`src/rtl/monopix_pkg.sv`:
```
// Shared types and constants for the MONOPIX pixel matrix: readout word,
// configuration record and the reset/default values the top falls back to.
package monopix_pkg;

    localparam int MAX_NCOL  = 64;
    localparam int MAX_NROW  = 512;
    localparam int BCID_BITS = 6;
    localparam int DATA_BITS = 27;

    typedef struct packed {
        logic [5:0] col;
        logic [5:0] te;
        logic [5:0] le;
        logic [8:0] row;
    } t_data;

    // Sized for the largest matrix; columns/rows beyond NCOL/NROW are don't-care.
    typedef struct packed {
        logic                en_test_pattern;
        logic                en_readout;
        logic [MAX_NCOL-1:0] mask_col;
        logic [MAX_NROW-1:0] mask_row;
        logic [MAX_NCOL-1:0] col_pulse_sel;
        logic [MAX_NROW-1:0] inj_row;
    } t_conf;

    localparam t_conf CONF_DEFAULT = '{
        en_test_pattern: 1'b0,
        en_readout:      1'b1,
        mask_col:        '1,
        mask_row:        '1,
        col_pulse_sel:   '0,
        inj_row:         '0
    };

    localparam t_data TEST_PATTERN = t_data'(27'h5555555);

    function automatic logic [BCID_BITS-1:0] bin2gray(input logic [BCID_BITS-1:0] b);
        return b ^ (b >> 1);
    endfunction

endpackage

```
`src/rtl/monopix_if.sv`:
```
// Pad-level configuration and readout signals between the chip and its
// external controller.
interface monopix_if;

    logic DEF_CONF_PAD;
    logic LD_CONF_PAD;
    logic SI_CONF_PAD;
    logic CONF_SHIFT_EN_PAD;
    logic SO_CONF_PAD;
    logic FREEZE_PAD;
    logic READ_PAD;
    logic TOKEN_PAD;
    logic OUT_PAD;

    modport master (
        output DEF_CONF_PAD, LD_CONF_PAD, SI_CONF_PAD, CONF_SHIFT_EN_PAD,
        output FREEZE_PAD, READ_PAD,
        input  SO_CONF_PAD, TOKEN_PAD, OUT_PAD
    );

    modport slave (
        input  DEF_CONF_PAD, LD_CONF_PAD, SI_CONF_PAD, CONF_SHIFT_EN_PAD,
        input  FREEZE_PAD, READ_PAD,
        output SO_CONF_PAD, TOKEN_PAD, OUT_PAD
    );

endinterface

```
`src/rtl/monopix_pixel.sv`:
```
// One pixel: registers its effective hit, timestamps leading/trailing edges
// with the gray-coded BCID and holds the result until the readout clears it.
module monopix_pixel
    import monopix_pkg::*;
(
    input  logic                 clk_bx,
    input  logic                 reset_n,
    input  logic                 hit,
    input  logic                 freeze,
    input  logic [BCID_BITS-1:0] gray,
    input  logic                 clear,
    output logic                 pending,
    output logic [BCID_BITS-1:0] le,
    output logic [BCID_BITS-1:0] te
);

    logic h;
    // Set only by a leading edge seen while live, so a pulse whose start was
    // frozen out cannot complete with a stale LE.
    logic armed;

    always_ff @(posedge clk_bx or negedge reset_n) begin
        if (!reset_n) begin
            h       <= 1'b0;
            armed   <= 1'b0;
            pending <= 1'b0;
            le      <= '0;
            te      <= '0;
        end else begin
            h <= hit;
            if (clear) begin
                pending <= 1'b0;
            end else if (!freeze && !pending) begin
                if (hit && !h) begin
                    le    <= gray;
                    armed <= 1'b1;
                end else if (!hit && h && armed) begin
                    te      <= gray;
                    pending <= 1'b1;
                    armed   <= 1'b0;
                end
            end
        end
    end

endmodule

```
`src/rtl/monopix.sv`:
```
// MONOPIX top: configuration shift/latch, BCID counter, pixel matrix,
// priority readout select and the 27-bit serializer.
module monopix
    import monopix_pkg::*;
#(
    parameter int NCOL = 4,
    parameter int NROW = 8
) (
    input  logic                 CLK_BX_PAD,
    input  logic                 RST_N_PAD,
    input  logic                 RESET_BCID_PAD,
    input  logic [NCOL*NROW-1:0] ANA_HIT,
    input  logic                 PULSE_PAD,
    output logic                 HIT_OR_PAD,
    monopix_if.slave             pads
);

    localparam int CONF_BITS = 2 + 2*NCOL + 2*NROW;
    localparam int NPIX      = NCOL * NROW;

    logic [CONF_BITS-1:0] conf_sr;
    t_conf                sr_conf;
    t_conf                conf_lat;
    t_conf                conf_eff;
    logic                 unused_conf;

    logic [BCID_BITS-1:0] bcid;
    logic [BCID_BITS-1:0] gray;

    logic [NPIX-1:0]      hit_eff;
    logic [NPIX-1:0]      pending;
    logic [NPIX-1:0]      sel_onehot;
    logic [NPIX-1:0]      pix_clear;
    logic [BCID_BITS-1:0] pix_le [NPIX];
    logic [BCID_BITS-1:0] pix_te [NPIX];

    logic                 sel_found;
    t_data                sel_word;
    logic                 read_q;
    logic                 read_edge;
    logic [DATA_BITS-1:0] ser;
    logic                 token_q;

    always_ff @(posedge CLK_BX_PAD or negedge RST_N_PAD) begin
        if (!RST_N_PAD) begin
            conf_sr <= '0;
        end else if (pads.CONF_SHIFT_EN_PAD) begin
            conf_sr <= {conf_sr[CONF_BITS-2:0], pads.SI_CONF_PAD};
        end
    end

    assign pads.SO_CONF_PAD = conf_sr[CONF_BITS-1];

    // Shift register layout, MSB first: tp, readout, mask_col, mask_row, pulse_sel, inj_row.
    always_comb begin
        sr_conf                 = '0;
        sr_conf.en_test_pattern = conf_sr[CONF_BITS-1];
        sr_conf.en_readout      = conf_sr[CONF_BITS-2];
        for (int c = 0; c < NCOL; c++) begin
            sr_conf.mask_col[c]      = conf_sr[2*NROW + NCOL + c];
            sr_conf.col_pulse_sel[c] = conf_sr[NROW + c];
        end
        for (int r = 0; r < NROW; r++) begin
            sr_conf.mask_row[r] = conf_sr[NROW + NCOL + r];
            sr_conf.inj_row[r]  = conf_sr[r];
        end
    end

    always_ff @(posedge CLK_BX_PAD or negedge RST_N_PAD) begin
        if (!RST_N_PAD) begin
            conf_lat <= CONF_DEFAULT;
        end else if (pads.LD_CONF_PAD) begin
            conf_lat <= sr_conf;
        end
    end

    assign conf_eff    = pads.DEF_CONF_PAD ? CONF_DEFAULT : conf_lat;
    assign unused_conf = ^conf_eff;

    always_ff @(posedge CLK_BX_PAD or negedge RST_N_PAD) begin
        if (!RST_N_PAD) begin
            bcid <= '0;
        end else if (RESET_BCID_PAD) begin
            bcid <= '0;
        end else begin
            bcid <= bcid + 1'b1;
        end
    end

    assign gray = bin2gray(bcid);

    always_comb begin
        hit_eff = '0;
        for (int c = 0; c < NCOL; c++) begin
            for (int r = 0; r < NROW; r++) begin
                hit_eff[c*NROW + r] = (ANA_HIT[c*NROW + r]
                                       | (PULSE_PAD & conf_eff.col_pulse_sel[c] & conf_eff.inj_row[r]))
                                      & conf_eff.mask_col[c] & conf_eff.mask_row[r];
            end
        end
    end

    for (genvar p = 0; p < NPIX; p++) begin : g_pix
        monopix_pixel u_pixel (
            .clk_bx  (CLK_BX_PAD),
            .reset_n (RST_N_PAD),
            .hit     (hit_eff[p]),
            .freeze  (pads.FREEZE_PAD),
            .gray    (gray),
            .clear   (pix_clear[p]),
            .pending (pending[p]),
            .le      (pix_le[p]),
            .te      (pix_te[p])
        );
    end

    // Lowest column wins, then lowest row: first hit in column-major order.
    always_comb begin
        sel_found  = 1'b0;
        sel_onehot = '0;
        sel_word   = '0;
        for (int c = 0; c < NCOL; c++) begin
            for (int r = 0; r < NROW; r++) begin
                if (!sel_found && pending[c*NROW + r]) begin
                    sel_found                = 1'b1;
                    sel_onehot[c*NROW + r]   = 1'b1;
                    sel_word.col             = 6'(c);
                    sel_word.row             = 9'(r);
                    sel_word.le              = pix_le[c*NROW + r];
                    sel_word.te              = pix_te[c*NROW + r];
                end
            end
        end
    end

    assign read_edge = pads.READ_PAD & ~read_q;
    assign pix_clear = sel_onehot & {NPIX{read_edge & ~conf_eff.en_test_pattern}};

    always_ff @(posedge CLK_BX_PAD or negedge RST_N_PAD) begin
        if (!RST_N_PAD) begin
            read_q     <= 1'b0;
            ser        <= '0;
            token_q    <= 1'b0;
            HIT_OR_PAD <= 1'b0;
        end else begin
            read_q     <= pads.READ_PAD;
            token_q    <= (|pending) & conf_eff.en_readout;
            HIT_OR_PAD <= |hit_eff;
            if (read_edge) begin
                if (conf_eff.en_test_pattern) begin
                    ser <= TEST_PATTERN;
                end else if (sel_found) begin
                    ser <= sel_word;
                end else begin
                    ser <= '0;
                end
            end else begin
                ser <= {ser[DATA_BITS-2:0], 1'b0};
            end
        end
    end

    assign pads.TOKEN_PAD = token_q;
    assign pads.OUT_PAD   = ser[DATA_BITS-1];

endmodule

```
`src/flat_wrapper.sv`:
```
// flat-port wrapper written by rule: the top's interface ports become plain ports
module monopix_flat import monopix_pkg::*;
#(
    parameter int NCOL = 4,
    parameter int NROW = 8
)
  (CLK_BX_PAD, RST_N_PAD, RESET_BCID_PAD, ANA_HIT, PULSE_PAD, HIT_OR_PAD, pads_DEF_CONF_PAD, pads_LD_CONF_PAD, pads_SI_CONF_PAD, pads_CONF_SHIFT_EN_PAD, pads_FREEZE_PAD, pads_READ_PAD, pads_SO_CONF_PAD, pads_TOKEN_PAD, pads_OUT_PAD);
  monopix_if pads_i ();
  input  logic CLK_BX_PAD;
  input  logic RST_N_PAD;
  input  logic RESET_BCID_PAD;
  input  logic [NCOL*NROW-1:0] ANA_HIT;
  input  logic PULSE_PAD;
  output logic HIT_OR_PAD;
  input wire logic [$bits(pads_i.DEF_CONF_PAD)-1:0] pads_DEF_CONF_PAD;
  input wire logic [$bits(pads_i.LD_CONF_PAD)-1:0] pads_LD_CONF_PAD;
  input wire logic [$bits(pads_i.SI_CONF_PAD)-1:0] pads_SI_CONF_PAD;
  input wire logic [$bits(pads_i.CONF_SHIFT_EN_PAD)-1:0] pads_CONF_SHIFT_EN_PAD;
  input wire logic [$bits(pads_i.FREEZE_PAD)-1:0] pads_FREEZE_PAD;
  input wire logic [$bits(pads_i.READ_PAD)-1:0] pads_READ_PAD;
  output wire logic [$bits(pads_i.SO_CONF_PAD)-1:0] pads_SO_CONF_PAD;
  output wire logic [$bits(pads_i.TOKEN_PAD)-1:0] pads_TOKEN_PAD;
  output wire logic [$bits(pads_i.OUT_PAD)-1:0] pads_OUT_PAD;
  assign pads_i.DEF_CONF_PAD = pads_DEF_CONF_PAD;
  assign pads_i.LD_CONF_PAD = pads_LD_CONF_PAD;
  assign pads_i.SI_CONF_PAD = pads_SI_CONF_PAD;
  assign pads_i.CONF_SHIFT_EN_PAD = pads_CONF_SHIFT_EN_PAD;
  assign pads_i.FREEZE_PAD = pads_FREEZE_PAD;
  assign pads_i.READ_PAD = pads_READ_PAD;
  assign pads_SO_CONF_PAD = pads_i.SO_CONF_PAD;
  assign pads_TOKEN_PAD = pads_i.TOKEN_PAD;
  assign pads_OUT_PAD = pads_i.OUT_PAD;
  monopix #(.NCOL(NCOL), .NROW(NROW)) u_core (.CLK_BX_PAD(CLK_BX_PAD), .RST_N_PAD(RST_N_PAD), .RESET_BCID_PAD(RESET_BCID_PAD), .ANA_HIT(ANA_HIT), .PULSE_PAD(PULSE_PAD), .HIT_OR_PAD(HIT_OR_PAD), .pads(pads_i));
endmodule
```
`config.mk`:
```
export PLATFORM = asap7
export DESIGN_NAME = monopix_flat
export DESIGN_NICKNAME = d
export VERILOG_FILES = /design/src/rtl/monopix_pkg.sv /design/src/rtl/monopix_if.sv /design/src/rtl/monopix_pixel.sv /design/src/rtl/monopix.sv /design/src/flat_wrapper.sv
export SDC_FILE = /design/constraint.sdc
export NUM_CORES = 1
export LEC_CHECK = 0
export BUFFER_PORTS_ARGS = -buffer_cell BUFx2_ASAP7_75t_R
export CORE_UTILIZATION = 25
export CORNER = BC
export CTS_CLUSTER_SIZE = 12
export DETAILED_ROUTE_END_ITERATION = 8
export SYNTH_ARGS = -nofsm -noshare
export SYNTH_HDL_FRONTEND = slang
export SYNTH_SLANG_ARGS = --single-unit
export TNS_END_PERCENT = 5
```
`constraint.sdc`:
```
# times in ps, capacitances in fF
create_clock -name CLK_BX_PAD -period 640 [get_ports CLK_BX_PAD]
set_input_delay 160 -clock CLK_BX_PAD [delete_from_list [all_inputs] [get_ports CLK_BX_PAD]]
set_output_delay 160 -clock CLK_BX_PAD [all_outputs]
set_load 1 [all_outputs]
```
== Word-level counts from Yosys, hierarchy flattened ==
Index checks and enable logic that the tools add are counted.

* Bits in registers: 1132
* Output and inout port bits: 4

* Add/subtract/negate cells: 1
* Equal/unequal tests: 32
* Multiplexer cells: 292
* Bitwise operators: 203
* Reductions and logical operators: 513

{| class="wikitable"
|+ Operator list
! cell !! number
|-
| $mux 1154 || 1
|-
| $mux 23 || 17
|-
| $reduce_and 3->1 || 96
|-
| $mux 1 || 255
|-
| $reduce_bool 2->1 || 96
|-
| $mux 22 || 8
|-
| $mux 21 || 8
|-
| $logic_and 1x1->1 || 159
|-
| $logic_not 1->1 || 128
|-
| $reduce_and 4->1 || 32
|-
| $and 1x1->1 || 103
|-
| $not 1->1 || 66
|-
| $ne 2x1->1 const B || 32
|-
| $reduce_or 32->1 || 2
|-
| $mux 27 || 2
|-
| $and 32x32->32 || 1
|-
| $or 1x1->1 || 32
|-
| $add 6x1->6 const B || 1
|-
| $mux 6 || 1
|-
| $xor 6x5->6 || 1
|}

== Depth between registers and ports, before layout ==
Gate-level depths: netlist of run 1.

* Depth in word-level cells: 97
* Gate-level depth with buffers: 13
* Gate-level depth less buffers: 8

== Cells and area by module ==
Synthesis of run 1 repeated with hierarchy kept, for this count alone.

* Cell total of the unflattened synthesis: 3120
* Area, all modules: 445.696 µm²

{| class="wikitable"
|+ Modules (own cells, without submodules)
! module !! instances !! cells an instance !! area an instance (µm²)
|-
| monopix_pixel || 32 || 63 || 9.856
|-
| monopix || 1 || 1104 || 130.301
|}

== Worst setup path before layout of run 1 ==
Ideal clock, no wire load.

* Path kind: input port to flip-flop
* Start point: input port pads_DEF_CONF_PAD
* End point: register u_core.g_pix[20].u_pixel.te[5]
* Library setup time: 14.7 ps
* Data arrival time: 385.9 ps
* Data required time: 625.3 ps
* Slack: 239.4 ps
* Stages on the path: 13
* Buffers on the path: 5
* Cells stage by stage: BUFx3 -> INVx1 -> NAND2x1 -> OR2x2 -> BUFx2 -> NOR2x1 -> OA21x2 -> BUFx2 -> OR5x1 -> BUFx2 -> BUFx2 -> NAND2x1 -> OA21x2

* Word-level cells in the longest chain between the ends: 10

{| class="wikitable"
|+ RTL lines
! item !! RTL line !! source
|-
| from (decl) || flat_wrapper.sv:15 || <nowiki>input wire logic [$bits(pads_i.DEF_CONF_PAD)-1:0] pads_DEF_CONF_PAD;</nowiki>
|-
| $mux 1154 (*) || monopix.sv:77 || <nowiki>assign conf_eff = pads.DEF_CONF_PAD ? CONF_DEFAULT : conf_lat;</nowiki>
|-
| $and 1x1->1 (2 in series) || monopix.sv:97 || <nowiki>| (PULSE_PAD & conf_eff.col_pulse_sel[c] & conf_eff.inj_row[r]))</nowiki>
|-
| $or 1x1->1 || monopix.sv:97 ||
|-
| $and 1x1->1 || monopix.sv:98 || <nowiki>& conf_eff.mask_col[c] & conf_eff.mask_row[r];</nowiki>
|-
| $and 1x1->1 (*) || monopix.sv:98 ||
|-
| net u_core.g_pix[20].u_pixel.hit || monopix_pixel.sv:8 || <nowiki>input logic hit,</nowiki>
|-
| $logic_not 1->1 || monopix_pixel.sv:37 || <nowiki>end else if (!hit && h && armed) begin</nowiki>
|-
| $logic_and 1x1->1 (2 in series) || monopix_pixel.sv:37 ||
|-
| $reduce_and 4->1 (no line) (*) || - ||
|-
| to (signal assigned) || monopix_pixel.sv:38 || <nowiki>te <= gray;</nowiki>
|-
| to (decl) || monopix_pixel.sv:14 || <nowiki>output logic [BCID_BITS-1:0] te</nowiki>
|}

Mark *: on every way through the listed nets, which the timed path passes. The rest lies on a longest branch.
A chain may end at the register's enable or synchronous reset.

== Final worst setup path of run 1 ==
* Start point: register u_core.g_pix[1].u_pixel.pending
* End point: register u_core.ser[10]

* Word-level cells in the longest chain between the ends: 95

{| class="wikitable"
|+ RTL lines
! item !! RTL line !! source
|-
| from (decl) || monopix_pixel.sv:12 || <nowiki>output logic pending,</nowiki>
|-
| from (signal assigned) || monopix_pixel.sv:26 || <nowiki>pending <= 1'b0;</nowiki>
|-
| from (signal assigned) || monopix_pixel.sv:32 || <nowiki>pending <= 1'b0;</nowiki>
|-
| from (signal assigned) || monopix_pixel.sv:39 || <nowiki>pending <= 1'b1;</nowiki>
|-
| $logic_and 1x1->1 (*) || monopix.sv:124 || <nowiki>if (!sel_found && pending[c*NROW + r]) begin</nowiki>
|-
| $mux 1 || monopix.sv:124 ||
|-
| $logic_not 1->1 || monopix.sv:124 ||
|-
| $logic_and 1x1->1 || monopix.sv:124 ||
|-
| $mux 1 || monopix.sv:124 ||
|-
| $logic_not 1->1 || monopix.sv:124 ||
|-
| $logic_and 1x1->1 || monopix.sv:124 ||
|-
| $mux 1 || monopix.sv:124 ||
|-
| [79 not listed] || - ||
|-
| $logic_and 1x1->1 || monopix.sv:124 ||
|-
| $mux 1 || monopix.sv:124 ||
|-
| $logic_not 1->1 || monopix.sv:124 ||
|-
| $logic_and 1x1->1 || monopix.sv:124 ||
|-
| $mux 23 / $mux 1 (equally long branches) || monopix.sv:124 ||
|-
| $mux 23 (*) || monopix.sv:152 || <nowiki>end else if (sel_found) begin</nowiki>
|-
| $mux 27 (*) || monopix.sv:150 || <nowiki>if (conf_eff.en_test_pattern) begin</nowiki>
|-
| $mux 27 (*) || monopix.sv:149 || <nowiki>if (read_edge) begin</nowiki>
|-
| to (signal assigned) || monopix.sv:153 || <nowiki>ser <= sel_word;</nowiki>
|-
| to (signal assigned) || monopix.sv:158 || <nowiki>ser <= {ser[DATA_BITS-2:0], 1'b0};</nowiki>
|-
| to (decl) || monopix.sv:41 || <nowiki>logic [DATA_BITS-1:0] ser;</nowiki>
|}

Every way passes the cells marked *; elsewhere a longest branch is shown, timed or not.

==> results of run 1 <==
## per-stage QoR
step | setup WS (ps) | hold slack, ps | instances | util | instance area, um^2
floorplan | 239 | 34.3 | 3144 | - | 430
global placement | 199 | 34.5 | 3372 | 0.268 | 431
detailed placement | 197 | 34.9 | 3372 | 0.268 | 431
CTS | 218 | 32.9 | 3429 | 0.279 | 449
global route | 205 | 32.4 | 3431 | 0.280 | 450
finish | 211 | 32.0 | 3431 | 0.280 | 450
## flip-flops by register name, summed over array words and instances (netlist names)
name / count
u_core.g_pix.u_pixel.le: 192
u_core.g_pix.u_pixel.te: 192
u_core.g_pix.u_pixel.armed: 32
u_core.g_pix.u_pixel.h: 32
u_core.g_pix.u_pixel.pending: 32
u_core.ser: 27
u_core.conf_lat: 26
u_core.conf_sr: 26
u_core.bcid: 6
u_core.HIT_OR_PAD: 1
u_core.pads.TOKEN_PAD: 1
u_core.read_q: 1
## Yosys cell counts (41+ instances only)
cell	n	area share
OR5x1	41	0.012
OA21x2	493	0.12
OA211x2	42	0.012
NAND2x1	447	0.096
OR2x2	44	0.0095
AND3x1	61	0.013
BUFx2	201	0.036
DFFASRHQNx1	568	0.53
AND2x2	52	0.011
OAI21x1	44	0.013
INVx1	143	0.015
OR3x1	41	0.0088
AO21x1	85	0.018
OA22x2	49	0.018
NOR2x1	57	0.012
## layer usage
metal / global-route usage / routed length, um / vias to the layer above
M2: 0.177 / 4200 / 16700
M6: 0 / 2 / 0
M3: 0.137 / 5160 / 2037
M5: 0.00925 / 158 / 2
M7: 0 / 0 / -
M4: 0.0168 / 1210 / 131
M1: - / - / 9257
## how the worst max path moves through the flow
stage / to / cells past startpoint / slack (ps)
6_report: u_core.ser[10]$_DFF_PN0_ / 8 / 211
3_3_place_gp: u_core.g_pix[14].u_pixel.pending$_DFFE_PN0P_ / 9 / 199
3_5_place_dp: u_core.g_pix[25].u_pixel.te[2]$_DFFE_PN0P_ / 9 / 197
2_1_floorplan: u_core.g_pix[20].u_pixel.te[5]$_DFFE_PN0P_ / 13 / 239
5_1_grt: u_core.ser[11]$_DFF_PN0_ / 8 / 205
4_1_cts: u_core.ser[11]$_DFF_PN0_ / 8 / 218
## power groups by stage
stage / Combinational [W] / Sequential, W / Clock (W)
after CTS: 0.00140 / 0.00224 / 0.00129
after floorplan: 0.00126 / 0.00217 / 0
after global placement: 0.00138 / 0.00226 / 0
final: 0.00141 / 0.00224 / 0.00129
after detailed placement: 0.00139 / 0.00226 / 0
after global routing: 0.00146 / 0.00226 / 0.00134
## layout make-up
cell class                 count  area, um^2  area share
sequential                   568         215       0.479
multi-input combinational   1658         169       0.375
tie                          568        24.8      0.0552
clock buffer                  53        16.3      0.0362
tap                          371        10.8      0.0241
inverter                     143        6.27      0.0139
timing repair buffer          66        5.92      0.0132
clock inverter                 4        1.69     0.00376
## kinds of logic (layout without fill, tap and decap cells)
| kind of cell | after synthesis | count (layout) | share of synthesized area |
|---|---|---|---|
| flip-flops | 568 | 568 | 0.531 |
| AO/OA/AOI/OAI | 849 | 849 | 0.233 |
| AND/OR/NAND/NOR | 803 | 803 | 0.180 |
| XOR/XNOR | 6 | 6 | 0.00237 |
| buffers and inverters | 350 | 266 | 0.0531 |
| other | 1 | 568 | 0.000108 |
==> metrics.md, run 1 <==
| Metric | Value |
|---|---|
| Layout cell share with drive strength beyond 1 | 0.277 |
| Number of fill cells in the layout | 6,859 |
| Vias/cell | 8.20 |
| Unique cell type count in the Yosys netlist | 38 |
| Seq pwr share | 0.454 |
| Yosys warns | 1 |
| Final hold vios | 0 |
| Commonest non-fill, non-tap cells in the layout | DFFASRHQNx1, TIEHIx1, OA21x2 |
| Final slew viol count | 0 |
| Max cap viols | 0 |
| Combinational Power Share | 0.285 |
| P per Cell Area | 11,000 nW/um^2 |
| Via count | 28,100 |
| Post-route minimum period | 429 ps |
| CTS tree | built |
| Synthesized instance count | 2,577 |
| Switch share | 0.312 |
| Arrival time at the worst endpoint | 492 ps |
| FF-to-FF setup slack | 211 ps |
| Antenna viol nets, final | 0 |
| Max FO, Critical Path | 19 |
| Syn avg cell area | 0.157 um^2 |
| Final net count | 3,100 |
| Fmax | 2330 MHz |
| Clock network power share | 0.261 |
| Vias in the first global route | 23,100 |
| P_leak | 224 nW |
| Slowest stage delay, CP | 89 ps |
| Worst flop-to-flop path startpoint | u_core.g_pix[1].u_pixel.pending$_DFFE_PN0P_ |
| Final Skew | 11.9 ps |
| Net Switching | approximately 0.0015 W |
| Run status | finished clean |
| Chip height | 42.3 um |
| Global-route wire length before repair | 15,300 um |
| CP Launch Point | u_core.g_pix[1].u_pixel.pending$_DFFE_PN0P_ |
| GP Congestion | 0.580 |
| Worst flop-to-flop path endpoint | u_core.ser[10]$_DFF_PN0_ |
| Maximum clock path buffer count | 3 |
| Startpoint of the worst hold path | u_core.ser[15]$_DFF_PN0_ |
| Reg2reg path depth | 8 |
| Residual DRC | 0 |
| Layout area overhead | 10.9% |
| Worst Setup End Kind | flip-flop |
| Routed WL | 10,700 um |
| CP Class | reg -> reg |
| Clock sinks | 568 |
| Port Buffers | between 40 and 50 |
| Tot GR Track Use | 0.0695 |
| Largest net degree at the start of global routing | 173 |
| PostCTS Resize Cnt | 0 |
| Final setup fails | 0 |
| Die X | 42.3 um |
| Fin Setup TNS | 0 ps |
| Hold Path End | u_core.ser[16]$_DFF_PN0_ |
| CP max stage cell | DFFASRHQNx1 |
| Reg clk slew, reported paths | 10 ps |
| Worst slew margin | 0.153 |
| Routed length per instance | about 3.1 um |
| Asr flop ratio synth | 1.00 |
| Ys flop type | DFFASRHQNx1 |
| Placeable Area | 1610 um^2 |
| Clock Tree Root | BUFx8 |
| Synth Cell Area | 405 um^2 |
| Yosys reg bits | about 570 |
| Cell family with most CP delay | simple AND/OR/NAND/NOR gates |
| Initial DRT Pass Iterations | 4 |
| CP required | 703 ps |
| Remaining global-route overflow | 0 |
| Worst hold path type | reg -> reg |
| Slew at the pin closest to its max-slew limit | approximately 270 ps |
| Setup Buffers After CTS | 0 |
| Cell Rows | between 100 and 150 |
| Int Power | ~0.0034 W |
| Clock Latency Late Sink | 85 ps |
| Tot Pwr | 0.00493 W |
| Final period utilization | 0.671 |
| Initial DRC count | 697 |
| Die ar. | between 1500 and 2000 um^2 |
| Startpoint Class | flip-flop |
| Hold Crit Depth | 1 |
| Hold_buf cts | 0 |
| Initial Util | 0.252 |
| Worst Path Buf+Inv | 0 |
| Num CTS Buffers | 53 |
| I/O Pins | 46 |
| Worst VDD drop | around 4.3 mV |
| Detailed placement HPWL | approximately 7300 um |
| Worst path cell trace | AND4x1 > NAND3x2 > OR4x1 > OR5x1 > OA221x2 > OA211x2 > NAND2x1 > OA31x2 |
| Diodes inserted | 0 |
| Setup repair after global routing missed its margin | false |
| H-tree depth | 2 |
| Sequential share of the synthesized area | 0.531 |
No activity file was read; power rests on OpenSTA's default activity.
==> run 2, diff against run 1 <==
==> constraint.sdc (replaced) <==
# times in ps, capacitances in fF
create_clock -name CLK_BX_PAD -period 389 [get_ports CLK_BX_PAD]
set_input_delay 97.25 -clock CLK_BX_PAD [delete_from_list [all_inputs] [get_ports CLK_BX_PAD]]
set_output_delay 97.25 -clock CLK_BX_PAD [all_outputs]
set_load 1 [all_outputs]
==> run 2 against run 1 <==
Against the previous run:
- die area is the same
- worst hold slack lost 4.8 ps
- clock skew fell by 2.1 ps
- clock-buffer cell count unchanged
- critical path depth unchanged
- first-iteration DRC count rose by 6.5%
- non-clock buffer count grew 34
- cell area increased by 0.49%
- via count is essentially flat
- largest power group unchanged
==> metrics.md, run 2 (synthesis gave the netlist of run 1 again) <==
| Metric | Value |
|---|---|
| Setup repair after global routing missed its margin | false |
| Diodes inserted | 0 |
| Reg2reg path depth | 8 |
| FF-to-FF setup slack | around 42 ps |
| P per Cell Area | 17,900 nW/um^2 |
| Run status | finished clean |
| Cell family with most CP delay | simple AND/OR/NAND/NOR gates |
| Vias/cell | 8.13 |
| Layout area overhead | 11.5% |
| Antenna viol nets, final | 0 |
| Final period utilization | 0.892 |
| Num CTS Buffers | 53 |
| Clock sinks | 568 |
| Slowest stage delay, CP | around 63 ps |
| Final setup fails | 0 |
| Arrival time at the worst endpoint | 406 ps |
| I/O Pins | 46 |
| Worst flop-to-flop path endpoint | u_core.ser[19]$_DFF_PN0_ |
| Chip height | roughly 42 um |
| Via count | 28,200 |
| Worst hold path type | in -> async |
| PostCTS Resize Cnt | 0 |
| Largest registers | u_core.g_pix.u_pixel.le x192, u_core.g_pix.u_pixel.te x192 |
| Initial DRC count | 742 |
| Final net count | 3,134 |
| Post-route minimum period | 347 ps |
| Setup Buffers After CTS | 0 |
| Worst path cell trace | AND4x1 > AND5x1 > NAND2x1 > OR4x1 > OA22x2 > OA211x2 > AND3x1 > AOI22x1 |
| Post-route insts no fill | 3,465 |
| H-tree depth | 2 |
| Initial DRT Pass Iterations | 4 |
| Final slew viol count | 0 |
| Die X | 42.3 um |
| Final core occ | 0.281 |
| Worst VDD drop | slightly below 8 mV |
| CP max stage cell | OR4x1 |
| Vias in the first global route | 23,500 |
| Routed WL | around 11,000 um |
| Startpoint Class | flip-flop |
| Maximum clock path buffer count | 3 |
| Number of fill cells in the layout | 6,821 |
| Max FO, Critical Path | 12 |
| Fmax | 2880 MHz |
| Initial Util | 0.252 |
| Reg clk slew, reported paths | 10 ps |
| Fin Setup TNS | 0 ps |
| Clock Tree Root | BUFx8 |
| Worst flop-to-flop path startpoint | u_core.g_pix[12].u_pixel.pending$_DFFE_PN0P_ |
| Cells after DPL | 3,408 |
| Residual DRC | 0 |
| Port Buffers | 45 |
| Tot GR Track Use | 0.0696 |
| Worst Path Buf+Inv | 0 |
| Detailed placement HPWL | 7430 um |
| Cell Rows | 148 |
| CTS tree | built |
| Clock Latency Late Sink | between 80 and 90 ps |
| Commonest non-fill, non-tap cells in the layout | DFFASRHQNx1, TIEHIx1, OA21x2 |
| CP Class | reg -> reg |
| Global-route wire length before repair | 15,400 um |
| Layout cell share with drive strength beyond 1 | 0.285 |
| Worst slew margin | 0.324 |
| Placeable Area | 1610 um^2 |
| CP required | 448 ps |
| GP Congestion | approximately 0.6 |
| P_leak | roughly 230 nW |
| Largest net degree at the start of global routing | between 60 and 70 |
| Hold_buf cts | 0 |
| Worst Setup End Kind | flip-flop |
| Die ar. | 1790 um^2 |
| Slew at the pin closest to its max-slew limit | between 200 and 250 ps |
| Final Skew | roughly 10 ps |
| Max cap viols | 0 |
| Final hold vios | 0 |
| Routed length per instance | 3.09 um |
| Remaining global-route overflow | 0 |
==> run 2: cell count changes in the layout (fill, tap and decap cells not counted), sizes merged <==
| cell | delta |
|---|---|
| BUF | +34 |
| CKINVDC | -2 |
| INV | +2 |
==> run 2: worst max-delay path by stage <==
| stage | startpoint | endpoint | cells after the start |
|---|---|---|---|
| after global routing | u_core.g_pix[3].u_pixel.pending$_DFFE_PN0P_ | u_core.ser[17]$_DFF_PN0_ | 9 |
| final | u_core.g_pix[12].u_pixel.pending$_DFFE_PN0P_ | u_core.ser[19]$_DFF_PN0_ | 8 |
| after global placement | pads_DEF_CONF_PAD | u_core.g_pix[26].u_pixel.te[0]$_DFFE_PN0P_ | 9 |
| after CTS | u_core.g_pix[12].u_pixel.pending$_DFFE_PN0P_ | u_core.ser[19]$_DFF_PN0_ | 8 |
| after detailed placement | u_core.g_pix[12].u_pixel.pending$_DFFE_PN0P_ | u_core.ser[19]$_DFF_PN0_ | 8 |
| after floorplan | pads_DEF_CONF_PAD | u_core.g_pix[20].u_pixel.te[5]$_DFFE_PN0P_ | 13 |
==> run 2: cell type report <==
type | instances | area (um^2) | area share
clock inverter | 4 | 1.05 | 0.00232
multi-input combinational | 1658 | 169 | 0.373
sequential | 568 | 215 | 0.476
timing repair buffer | 100 | 8.78 | 0.0194
tie | 568 | 24.8 | 0.0550
tap | 371 | 10.8 | 0.0239
clock buffer | 53 | 16.3 | 0.0360
inverter | 143 | 6.27 | 0.0139
==> run 2: per-layer routing <==
metal,part of all wire,vias up,global-route usage,routed length (um)
M7,0,-,0,0
M6,0,0,0,0
M5,0.018,0,0.00947,188
M4,0.11,124,0.0172,1180
M3,0.48,1969,0.138,5160
M2,0.39,16700,0.176,4170
M1,-,9325,-,-
==> run 2: stage by stage <==
stage	area [um^2]	power, W	hold slack, ps	setup WS, ps
finish	452	0.00810	27.3	42.1
global route	452	0.00832	22.1	40.3
CTS	452	0.00810	22.2	49.3
detailed placement	435	0.00603	35.0	56.0
global placement	435	0.00601	34.7	56.1
floorplan	430	0.00565	34.3	51.1
==> run 2: power breakdown <==
part	internal, W	switching [W]
clock network	0.00121	0.000873
registers	0.00308	0.000540
logic	0.00129	0.00110
==> run 2: worst register-to-register path, stage by stage (launching register included) <==
cell,delay (ps)
DFFASRHQNx1,58
AND4x1,48
AND5x1,44
NAND2x1,20
OR4x1,64
OA22x2,39
OA211x2,29
AND3x1,15
AOI22x1,11
==> run 3, diff against run 2 <==
--- a/config.mk
+++ b/config.mk
@@ -6,10 +6,12 @@
 export NUM_CORES = 1
 export LEC_CHECK = 0
 export BUFFER_PORTS_ARGS = -buffer_cell BUFx2_ASAP7_75t_R
-export CORE_UTILIZATION = 25
+export CORE_UTILIZATION = 57
 export CORNER = BC
 export CTS_CLUSTER_SIZE = 12
 export DETAILED_ROUTE_END_ITERATION = 8
+export PLACE_DENSITY = 0.78
+export SETUP_SLACK_MARGIN = 40.0
 export SYNTH_ARGS = -nofsm -noshare
 export SYNTH_HDL_FRONTEND = slang
 export SYNTH_SLANG_ARGS = --single-unit
==> constraint.sdc (replaced) <==
# times in ps, capacitances in fF
create_clock -name CLK_BX_PAD -period 389 [get_ports CLK_BX_PAD]
set_input_delay 97.25 -clock CLK_BX_PAD [delete_from_list [all_inputs] [get_ports CLK_BX_PAD]]
set_output_delay 97.25 -clock CLK_BX_PAD [all_outputs]
set_load 2 [all_outputs]
==> run 3 against run 2 <==
Against the previous run:
- setup slack gained 7.1 ps
- global-route usage grew 7.2 points
- non-clock buffer count decreased by 16
- combinational power is essentially flat
- clock skew is 1.5 ps higher
- critical path type unchanged
- largest cell class unchanged
==> metrics.md, run 3 (synthesis gave the netlist of run 1 again) <==
| Metric | Value |
|---|---|
| Run status | finished clean |
| Global-route wire length before repair | between 10,000 and 15,000 um |
| Antenna viol nets, final | 0 |
| Commonest non-fill, non-tap cells in the layout | DFFASRHQNx1, TIEHIx1, OA21x2 |
| Setup repair after global routing missed its margin | false |
| Clock sinks | 568 |
| Worst flop-to-flop path startpoint | u_core.g_pix[12].u_pixel.pending$_DFFE_PN0P_ |
| Worst Path Buf+Inv | 0 |
| Clock Latency Late Sink | approximately 80 ps |
| Cell family with most CP delay | simple AND/OR/NAND/NOR gates |
| Remaining global-route overflow | 0 |
| Die X | 28.7 um |
| Port Buffers | 45 |
| GP Congestion | 0.633 |
| Tot Pwr | slightly above 0.008 W |
| Setup Buffers After CTS | 0 |
| Reg clk slew, reported paths | approximately 11 ps |
| Worst hold path type | in -> async |
| Layout area overhead | 10.3% |
| Residual DRC | 0 |
| Tot GR Track Use | 0.142 |
| M4 routed WL | around 1600 um |
| Routed WL | 9950 um |
| Via count | roughly 28,000 |
| Detailed placement HPWL | 7000 um |
| CP Class | reg -> reg |
| Worst slew margin | 0.153 |
| Num CTS Buffers | 53 |
| CP max stage cell | DFFASRHQNx1 |
| Post-route minimum period | between 300 and 400 ps |
| Arrival time at the worst endpoint | 398 ps |
| Cell Rows | 98 |
| Fin Setup TNS | 0 ps |
| Vias in the first global route | around 25,000 |
| P_leak | between 200 and 250 nW |
| Clock Tree Root | BUFx8 |
| FF-to-FF setup slack | 49 ps |
| Final period utilization | 0.874 |
| Worst VDD drop | 9.00 mV |
| M2 Routed Length | 3020 um |
| Startpoint Class | flip-flop |
| M3 Routed Length | between 5000 and 6000 um |
| Chip height | 28.7 um |
| Slew at the pin closest to its max-slew limit | about 270 ps |
| Worst flop-to-flop path endpoint | u_core.ser[19]$_DFF_PN0_ |
| H-tree depth | 2 |
| Diodes inserted | 0 |
| Vias/cell | 8.43 |
| Slowest stage delay, CP | approximately 57 ps |
| I/O Pins | between 40 and 50 |
| Routed length per instance | around 3 um |
| Largest net degree at the start of global routing | 95 |
| Layout cell share with drive strength beyond 1 | 0.282 |
| Initial Util | 0.576 |
| Worst Setup End Kind | flip-flop |
| Die ar. | 822 um^2 |
| Max cap viols | 0 |
| Initial DRC count | approximately 1,000 |
| Worst path cell trace | AND4x1 > AND5x1 > NAND2x1 > OR3x1 > OA22x2 > OA211x2 > AND3x1 > AOI22x1 |
| CTS tree | built |
| Final net count | 3,118 |
| Maximum clock path buffer count | 3 |
| Placeable Area | 704 um^2 |
| Reg2reg path depth | 8 |
| P per Cell Area | 18,200 nW/um^2 |
| Initial DRT Pass Iterations | 4 |
| Final slew viol count | 0 |
| Final setup fails | 0 |
| CP required | 447 ps |
| Fmax | 2940 MHz |
| Final hold vios | 0 |
| Largest registers | u_core.g_pix.u_pixel.le x192, u_core.g_pix.u_pixel.te x192 |
| Worst Hold Slack | 24.4 ps |
| Max FO, Critical Path | 12 |
| Final core occ | 0.635 |
| Final Skew | 11.3 ps |
==> run 3: changes by cell type in the layout (fill, tap and decap cells not counted) <==
cell / change
OR3x1: -1
INVx2: -1
OR3x2: +1
INVx8: -1
BUFx6f: -2
CKINVDCx20: +1
BUFx3: -14
BUFx16f: +1
INVx1: +1
CKINVDCx16: -1
==> run 3: area by class of cell <==
class                   count  area [um^2]
repair buffers             84         7.26
multi-input cells        1658          169
inverters                 143         6.25
flip-flops and latches    568          215
tie cells                 568         24.8
fillers                  3383          257
well taps                 246         7.17
clock inverters             3         1.02
clock buffers              54         16.6
==> run 3: what timing repair did <==
action	in CTS	in global routing
setup endpoints to repair	0	4
resized for setup	0	1
hold buffers	0	0
==> run 3: report_power, final <==
group | internal, W | switching [W]
clock network | 0.00123 | 0.000858
logic | 0.00128 | 0.00110
registers | 0.00309 | 0.000558
total | 0.00560 | 0.00251
==> run 3: worst register-to-register path, delay by kind of cell (launching register included) <==
kind,cells,stage delay [ps]
AO/OA/AOI/OAI,3,74
flip-flops,1,57
AND/OR/NAND/NOR,5,187
==> run 3: per-layer routing <==
layer	vias to the layer above	GRT usage	share of wire
M7	-	0	0
M6	0	0	0.00020
M5	6	0.0266	0.027
M4	226	0.0440	0.16
M3	2642	0.298	0.51
M2	15800	0.329	0.30
M1	9293	-	-
==> run 3: how the worst max path moves through the flow <==
stage / end / slack (ps) / startpoint / cells past startpoint
4_1_cts: u_core.ser[12]$_DFF_PN0_ / 48 / u_core.g_pix[13].u_pixel.pending$_DFFE_PN0P_ / 8
5_1_grt: u_core.ser[19]$_DFF_PN0_ / 45 / u_core.g_pix[12].u_pixel.pending$_DFFE_PN0P_ / 8
3_5_place_dp: u_core.g_pix[26].u_pixel.te[0]$_DFFE_PN0P_ / 54 / pads_DEF_CONF_PAD / 9
2_1_floorplan: u_core.g_pix[20].u_pixel.te[5]$_DFFE_PN0P_ / 51 / pads_DEF_CONF_PAD / 13
6_report: u_core.ser[19]$_DFF_PN0_ / 49 / u_core.g_pix[12].u_pixel.pending$_DFFE_PN0P_ / 8
3_3_place_gp: u_core.ser[16]$_DFF_PN0_ / 54 / u_core.g_pix[15].u_pixel.pending$_DFFE_PN0P_ / 8
==> run 3: per-stage QoR <==
stage                     instance area, um^2  worst slack, ps  instances
after floorplan                           430             51.1       3144
after global placement                    429             54.4       3267
after detailed placement                  429             53.5       3267
after CTS                                 447             48.3       3324
after global routing                      447             45.1       3324
final                                     447             49.1       3324
